--- src/rtl/seg7_scan_ctrl_pkg.sv ---
// Shared constants and types for the Nexys3 4-digit 7-segment scan controller.
// The glyph table is active-low gfedcba, indexed by hex nibble value.
package seg7_scan_ctrl_pkg;

    localparam logic [3:0] ANODE_OFF = 4'hF;
    localparam logic [7:0] SEG_OFF   = 8'hFF;

    typedef enum logic [1:0] {
        IDLE  = 2'd0,
        BLANK = 2'd1,
        DRIVE = 2'd2
    } scan_state_t;

    // Listed from F down to 0 so that GLYPH_TABLE[n] is the glyph of nibble n.
    localparam logic [15:0][6:0] GLYPH_TABLE = {
        7'h0E, 7'h06, 7'h21, 7'h46, 7'h03, 7'h08, 7'h10, 7'h00,
        7'h78, 7'h02, 7'h12, 7'h19, 7'h30, 7'h24, 7'h79, 7'h40
    };

endpackage

--- src/rtl/seg7_hex_decode.sv ---
// Combinational hex nibble to active-low 7-segment glyph (gfedcba).
module seg7_hex_decode
    import seg7_scan_ctrl_pkg::*;
(
    input  logic [3:0] nibble,
    output logic [6:0] glyph
);

    assign glyph = GLYPH_TABLE[nibble];

endmodule

--- src/rtl/seg7_scan_ctrl.sv ---
// Time-multiplexed scan of four common-anode digits with a blanking gap before
// each digit and a frame-latched shadow copy of the displayed value.
module seg7_scan_ctrl
    import seg7_scan_ctrl_pkg::*;
#(
    parameter int DRIVE_CYCLES = 45000,
    parameter int BLANK_CYCLES = 5000
)
(
    input  logic        clk,
    input  logic        rst,
    input  logic        en,
    input  logic [15:0] digits,
    input  logic [3:0]  dp,
    input  logic [3:0]  digit_en,
    output logic [3:0]  an,
    output logic [7:0]  seg,
    output logic        frame_tick
);

    localparam int MAX_CYCLES = (DRIVE_CYCLES > BLANK_CYCLES) ? DRIVE_CYCLES : BLANK_CYCLES;
    localparam int TIMER_W    = (MAX_CYCLES > 1) ? $clog2(MAX_CYCLES) : 1;
    localparam logic [TIMER_W-1:0] DRIVE_LAST = TIMER_W'(DRIVE_CYCLES - 1);
    localparam logic [TIMER_W-1:0] BLANK_LAST = TIMER_W'(BLANK_CYCLES - 1);

    scan_state_t        state, state_nxt;
    logic [1:0]         idx, idx_nxt;
    logic [TIMER_W-1:0] timer, timer_nxt;
    logic               load;

    logic [15:0] shadow_digits;
    logic [3:0]  shadow_dp;
    logic [3:0]  shadow_en;
    logic [3:0]  cur_nibble;
    logic [6:0]  cur_glyph;

    always_ff @(posedge clk or posedge rst) begin
        if (rst) begin
            state <= IDLE;
        end else begin
            state <= state_nxt;
        end
    end

    // en=0 overrides everything, including a frame reload on the same edge.
    always_comb begin
        state_nxt = state;
        idx_nxt   = idx;
        timer_nxt = timer + 1'b1;
        load      = 1'b0;
        case (state)
            IDLE: begin
                idx_nxt   = 2'd0;
                timer_nxt = '0;
                if (en) begin
                    state_nxt = BLANK;
                    load      = 1'b1;
                end
            end
            BLANK: begin
                if (!en) begin
                    state_nxt = IDLE;
                    idx_nxt   = 2'd0;
                    timer_nxt = '0;
                end else if (timer == BLANK_LAST) begin
                    state_nxt = DRIVE;
                    timer_nxt = '0;
                end
            end
            DRIVE: begin
                if (!en) begin
                    state_nxt = IDLE;
                    idx_nxt   = 2'd0;
                    timer_nxt = '0;
                end else if (timer == DRIVE_LAST) begin
                    state_nxt = BLANK;
                    timer_nxt = '0;
                    if (idx == 2'd3) begin
                        idx_nxt = 2'd0;
                        load    = 1'b1;
                    end else begin
                        idx_nxt = idx + 2'd1;
                    end
                end
            end
            default: begin
                state_nxt = IDLE;
                idx_nxt   = 2'd0;
                timer_nxt = '0;
            end
        endcase
    end

    always_ff @(posedge clk or posedge rst) begin
        if (rst) begin
            idx           <= 2'd0;
            timer         <= '0;
            frame_tick    <= 1'b0;
            shadow_digits <= '0;
            shadow_dp     <= '0;
            shadow_en     <= '0;
        end else begin
            idx        <= idx_nxt;
            timer      <= timer_nxt;
            frame_tick <= load;
            if (load) begin
                shadow_digits <= digits;
                shadow_dp     <= dp;
                shadow_en     <= digit_en;
            end
        end
    end

    assign cur_nibble = shadow_digits[{idx, 2'b00} +: 4];

    seg7_hex_decode u_decode (
        .nibble (cur_nibble),
        .glyph  (cur_glyph)
    );

    // an/seg are decoded from the current state, so they trail it by one clock.
    always_ff @(posedge clk or posedge rst) begin
        if (rst) begin
            an  <= ANODE_OFF;
            seg <= SEG_OFF;
        end else if (state == DRIVE && shadow_en[idx]) begin
            an  <= ~(4'b0001 << idx);
            seg <= {~shadow_dp[idx], cur_glyph};
        end else begin
            an  <= ANODE_OFF;
            seg <= SEG_OFF;
        end
    end

endmodule
--- config.mk ---
export PLATFORM = asap7
export DESIGN_NAME = seg7_scan_ctrl
export DESIGN_NICKNAME = d
export VERILOG_FILES = /design/src/rtl/seg7_scan_ctrl_pkg.sv /design/src/rtl/seg7_hex_decode.sv /design/src/rtl/seg7_scan_ctrl.sv
export SDC_FILE = /design/constraint.sdc
export NUM_CORES = 1
export LEC_CHECK = 0
export ABC_CLOCK_PERIOD_IN_PS = 214
export BUFFER_PORTS_ARGS = -buffer_cell BUFx2_ASAP7_75t_R
export CORE_MARGIN = 0.5
export CORE_UTILIZATION = 45
export CORNER = BC
export CTS_BUF_LIST = BUFx4_ASAP7_75t_R BUFx8_ASAP7_75t_R BUFx16f_ASAP7_75t_R
export DETAILED_ROUTE_END_ITERATION = 8
export PLACE_DENSITY = 0.68
export RECOVER_POWER = 100
export SLEW_MARGIN = 20
export SYNTH_ARGS = -nofsm -noshare
export SYNTH_HDL_FRONTEND = slang
export SYNTH_SLANG_ARGS = --single-unit
--- constraint.sdc ---
# times in ps, capacitances in fF
create_clock -name clk -period 214 [get_ports clk]
set_clock_uncertainty 15 [all_clocks]
set_input_delay 10.7 -clock clk [delete_from_list [all_inputs] [get_ports clk]]
set_output_delay 10.7 -clock clk [all_outputs]
set_load 5 [all_outputs]
==> metrics, run 1 <==
Setup Viol. Count Final 33; Max Buffers Root-to-Sink 2; clock input transition at the sequential cells of the worst setup and hold paths approximately 15 ps; Multi-input gate area between 20 and 25 um2; critical path's top delay family simple AND/OR/NAND/NOR gates; peak supply drop between 7 and 8 mV; DP Worst Slack -11.0 ps; Leak around 35 nW; Ports 40; Critical Path AT between 200 and 250 ps; Setup CP Type reg -> reg; reg2reg start timer[8]; Buf+Inv Stages, Crit Path 1; Final Hold Vio Count 0; post-DP HPWL about 600 um; relative slew slack 0.579; Hold EP shadow_digits[13]; Core ar. about 100 um2; worst setup margin -6.10 ps; final wirelength roughly 900 um; die width around 11 um; Seq/Total Area, Yosys 0.475; Initial Util 0.456; WL/cell roughly 1.5 um; H-tree levels 3; Worst Path Required 240 ps; 1st-iter DRT viols 69; sw frac 0.319; # DRC 0; Netlist cell types 34; nature of the critical path endpoint flop; largest cells by area after synthesis DFFASRHQNx1 48%, OR3x1 6.7%, OA21x2 5.8%; via count roughly 3.7k; global-route wire length before repair about 1500 um; r2r worst-path depth 6; Antenna Violating Nets Remaining 0; cell-internal power between 700 and 800 uW; Clk Latency, worst-skew pair between 40 and 50 ps; Gate power share 0.322; Synth top cells by count 57 x DFFASRHQNx1, 45 x INVx1, 35 x OR3x1; vias in the first global route around 3.4k; gpl congestion around 0.52; Clk pwr share 0.296; Total Negative Setup Slacks -129 ps; largest net degree at the start of global routing 42; Mean Syn Cell Area 0.148 um2; Remaining Overflow, GRT 0; Fillers around 520; synthesized cell area roughly 45 um2; hold path cells 5; Cells after Synth 308; antenna cells 0; Reg area roughly 22 um2; Hold WC Path Type in -> reg; share of layout cells above drive strength 1 0.480; DRT Pass-1 Iters 3; root buffer cell BUFx4; DIE AREA approximately 120 um2; CTS tree done; number of buffers added on ports 39; Final min period about 220 ps; number of core rows 37; Worst R2R End shadow_digits[2]; area grow syn2layout 38.0%; status complete, but fails checks; failing checks negative setup slack; RSZ-0062 raised after global routing yes; Critical Path Max Stage Delay around 45 ps; die height ~11 um; Max-Cap Viols 0; ys async rst share 1.00; CP max-delay cell DFFASRHQNx1; crit start category flop; sequential share of power 0.382; cell accounting for the most synthesized area DFFASRHQNx1; top_reg_cell synth DFFASRHQNx1; critical path cell sequence OR5x1 > OR5x1 > OA21x2 > BUFx6f > OR3x1 > OA21x2; Yosys reg bits 57; NumNets Final between 500 and 600; f_max about 4.5 GHz; vias per inst a little over 6; cell with the most instances after synthesis DFFASRHQNx1; setup slack, reg-to-reg -6 ps; Crit Path Max Fanout 16; final worst-path cycle share 1.03; Global Route Usage Sum 0.0947; Synth top area share 0.475; Ys Warns 1; TritonCTS buffer count 9; clock sinks between 50 and 60; hold_sp digits[13]; Worst Tran Pin Value 135 ps; P per Cell Area roughly 16000 nW/um2; switching power around 330 uW; Pins Over Slew Limit 0
==> sequential cells by signal, summed over array words and instances (netlist names) <==
signal         flops
seg                8
timer             16
frame_tick         1
state              2
an                 4
shadow_en          4
shadow_digits     16
idx                2
shadow_dp          4
==> power by group through the flow <==
stage	Clock, mW	Sequential, mW	Combinational (mW)
finish	0.306	0.395	0.333
global route	0.319	0.396	0.346
CTS	0.307	0.394	0.318
detailed placement	0	0.401	0.289
global placement	0	0.401	0.286
floorplan	0	0.399	0.249
==> cell families after synthesis <==
kind of cell,Yosys count,synth area share
DFF,57,0.475
AOI/OAI and AO/OA,66,0.193
and+or+nand+nor,121,0.242
adders and majority gates,1,0.00289
buffers and inverters,58,0.0712
xor gates and xnor gates,4,0.0141
other,1,0.000962
==> layer usage <==
metal,part of all wire,track usage,wire [um],vias up
M7,0,0,0,-
M3,0.54,0.204,492,178
M5,0.026,0.0340,24,0
M1,-,-,-,1405
M6,0,0,0,0
M2,0.37,0.205,336,2042
M4,0.063,0.0188,57,29
==> layout make-up <==
class | count | area share
Tap cell | 74 | 0.0344
Timing Repair Buffer | 147 | 0.188
Multi-Input combinational cell | 193 | 0.337
Tie cell | 57 | 0.0397
Sequential cell | 57 | 0.344
Clock buffer | 13 | 0.0223
Inverter | 45 | 0.0321
Clock inverter | 3 | 0.00302
==> per-stage QoR <==
step | area (um2) | hold slack [ps] | util | cells | power [mW]
2_1_floorplan | 48.0 | 13.7 | - | 364 | 0.648
3_3_place_gp | 55.0 | 12.4 | 0.551 | 498 | 0.686
3_5_place_dp | 55.0 | 12.6 | 0.551 | 498 | 0.691
4_1_cts | 61.6 | 0.137 | 0.618 | 579 | 1.02
5_1_grt | 62.8 | 0.0389 | 0.629 | 589 | 1.06
6_report | 62.8 | 1.67 | 0.629 | 589 | 1.03
==> worst max-delay path by stage <==
stage,to,depth (start not counted),start
5_1_grt,shadow_digits[4],6,timer[8]
3_5_place_dp,shadow_dp[3],6,timer[6]
3_3_place_gp,shadow_digits[9],6,timer[6]
2_1_floorplan,timer[15],5,timer[3]
6_report,shadow_digits[2],6,timer[8]
4_1_cts,shadow_dp[3],6,timer[7]
==> what timing repair did <==
item	CTS	global route
pin swaps	7	11
setup endpoints to repair	50	49
hold buffers	59	3
setup buffers	4	7
hold endpoints to repair	44	3
cloned	2	0
resized for setup	9	8
==> placed cells by master, fill, tap and decap left out, types with 2 or more instances in the layout <==
cell	netlist	layout
AOI21x1	2	2
NAND2x1	27	25
XOR2x2	2	2
AND2x2	14	11
OA21x2	26	26
INVx1	45	42
AND4x1	2	2
AND3x1	16	16
OR4x1	6	6
OR5x1	5	4
AO21x2	1	2
INVx2	0	5
AO21x1	4	4
AO211x2	8	8
TIEHIx1	1	57
BUFx4	0	12
AOI211x1	7	7
NAND2x2	0	2
BUFx6f	3	7
AO221x1	5	5
BUFx2	7	102
NOR2x1	4	4
AND2x4	1	4
OR2x6	0	2
OR2x2	8	8
OR3x1	35	34
XNOR2x2	2	2
DFFASRHQNx1	57	57
OA211x2	9	9
BUFx3	1	38
==> worst register-to-register path, stage by stage (launching register included) <==
cell         delay (ps)
DFFASRHQNx1          45
OR5x1                39
OR5x1                32
OA21x2               25
BUFx6f               18
OR3x1                28
OA21x2               13
Power figures use the tool's default switching activity.
==> inputs of run 2 (changes only) <==
PLACE_DENSITY = 0.67   (was 0.68)
==> run 2 against run 1 <==
  * Sequential power about the same
  * Die area is the same
  * Via count shrank 4.6%
  * Final cell count shrank 2.4%
  * Setup slack lost 0.29 ps
  * The run still ends with negative setup slack unresolved
  * Non-clock buffer count shrank 12
  * Sequential cell count unchanged
  * Core utilization fell by 1.2 points
  * Largest cell class unchanged
  * Register-to-register slack about the same
  * Clock power up 2%
==> metrics, run 2 (synthesized netlist as in run 1, its figures left out) <==
Core ar. roughly 100 um2; largest net degree at the start of global routing between 40 and 50; via count roughly 3.5k; final worst-path cycle share 1.03; Fillers approximately 540; Clk Latency, worst-skew pair 45 ps; Worst Tran Pin Value 162 ps; DRT Pass-1 Iters 4; most common cell after layout, fill and taps aside BUFx2; M3 Track Usage GR 0.195; vias in the first global route 3371; failing checks negative setup slack; nature of the critical path endpoint flop; 1st-iter DRT viols a little over 100; CTS tree done; Ports 40; Placed Area 55.4 um2; WL/cell approximately 1.5 um; Final Hold Vio Count 0; H-tree levels 3; Global Route Usage Sum 0.0945; RSZ-0062 raised after global routing yes; Hold WC Path Type in -> reg; Crit Path Max Fanout 13; Remaining Overflow, GRT 0; P per Cell Area approximately 17000 nW/um2; crit start category flop; f_max 4.54 GHz; DIE AREA ~120 um2; Pins Over Slew Limit 0; final wirelength between 800 and 900 um; Final min period 220 ps; global-route wire length before repair 1480 um; die height ~11 um; busiest grt layer M2; share of layout cells above drive strength 1 0.455; NumNets Final between 500 and 600; clock input transition at the sequential cells of the worst setup and hold paths between 10 and 15 ps; number of buffers added on ports 39; Worst Path Required 230 ps; top flop regs shadow_digits: 16 flops, timer: 16 flops, seg: 8 flops; status complete, but fails checks; area grow syn2layout 35.3%; post-layout instance area about 62 um2; Critical Path AT approximately 240 ps; Initial Util 0.456; number of core rows 37; commonest cells after routing, fill and taps aside 95 x BUFx2, 57 x DFFASRHQNx1, 57 x TIEHIx1, 44 x INVx1, 35 x OR3x1; worst setup margin -6.38 ps; clock sinks 57; post-DP HPWL approximately 590 um; die width around 11 um; root buffer cell BUFx4; M2 Use GR 0.212; antenna cells 0; peak supply drop 5.47 mV; Setup Viol. Count Final 31; TritonCTS buffer count 9; Antenna Violating Nets Remaining 0; gpl congestion between 0.5 and 0.6; relative slew slack 0.494; setup slack, reg-to-reg -6 ps; total power ~1.0 mW; Max-Cap Viols 0; Max Buffers Root-to-Sink 2; Final Non-Filler Cells 575; Setup CP Type reg -> reg; # DRC 0; GRT M4 Usage 0.0227; vias per inst roughly 6.1; Leak ~34 nW; placed insts 501
[run 2: cell types whose count changed in the layout (fill, tap and decap cells not counted), moves of 2 or more]
cell	delta
BUFx3	-7
INVx2	-4
INVx1	+2
BUFx2	-7
AND2x4	-3
AND2x2	+3
[run 2: cell type report]
class | instances | area (um2) | share of cell area
Clock buffer | 14 | 1.57 | 0.0256
Tap cell | 74 | 2.16 | 0.0351
Tie cell | 57 | 2.49 | 0.0405
Multi-Input combinational cell | 193 | 20.8 | 0.338
Timing Repair Buffer | 135 | 10.9 | 0.177
Sequential cell | 57 | 21.6 | 0.351
Inverter | 45 | 1.98 | 0.0322
[run 2: path summary, 6_finish.rpt]
| kind | cells after the start | startpoint | end |
|---|---|---|---|
| hold / removal | 5 | digit_en[0] | shadow_en[0] |
| max in group asynchronous | 6 | rst | timer[10] |
| setup / recovery | 6 | timer[9] | shadow_en[3] |
| hold reg to reg | 2 | shadow_digits[13] | shadow_digits[13] |
| setup reg to reg | 6 | timer[9] | shadow_en[3] |
| min in group asynchronous | 6 | rst | an[1] |
[run 2: worst max-delay path, cell delays in order, from the launching register on]
cell and delay, ps:
DFFASRHQNx1 44, OR5x1 39, OR5x1 33, OA21x2 25
NOR2x2 11, BUFx6f 18, OA21x2 18
[run 2: routing by layer]
metal,part of all wire,wire (um)
M7,0,0
M6,0,0
M5,0.028,24
M4,0.090,78
M3,0.51,445
M2,0.37,321
[run 2: where the power goes]
| part | total (mW) | switching, mW | leakage, nW | internal, mW |
|---|---|---|---|---|
| Clock | 0.311 | 0.136 | 1.22 | 0.174 |
| Combinational | 0.322 | 0.150 | 26.2 | 0.172 |
| Sequential | 0.394 | 0.0278 | 6.65 | 0.366 |
| Total | 1.03 | 0.314 | 34.1 | 0.713 |
[run 2: through the flow]
| stage | setup TNS (ps) | hold slack (ps) | setup slack [ps] | util |
|---|---|---|---|---|
| after detailed placement | -284 | 17.9 | -11.0 | 0.556 |
| final | -118 | 1.71 | -6.38 | 0.617 |
| after global placement | -235 | 18.2 | -9.73 | 0.556 |
| after global routing | -276 | 0.650 | -10.2 | 0.617 |
| after CTS | -65.6 | 0.789 | -3.86 | 0.614 |
| after floorplan | -276 | 13.7 | -18.9 | - |
[run 2: what timing repair did]
action | CTS | global route
setup endpoints to repair | 49 | 38
hold buffers | 53 | 0
pin swaps | 8 | 4
gates resized for setup | 1 | 6
gates cloned | 2 | 0
endpoints found under the hold margin | 73 | 0
setup buffers | 3 | 3
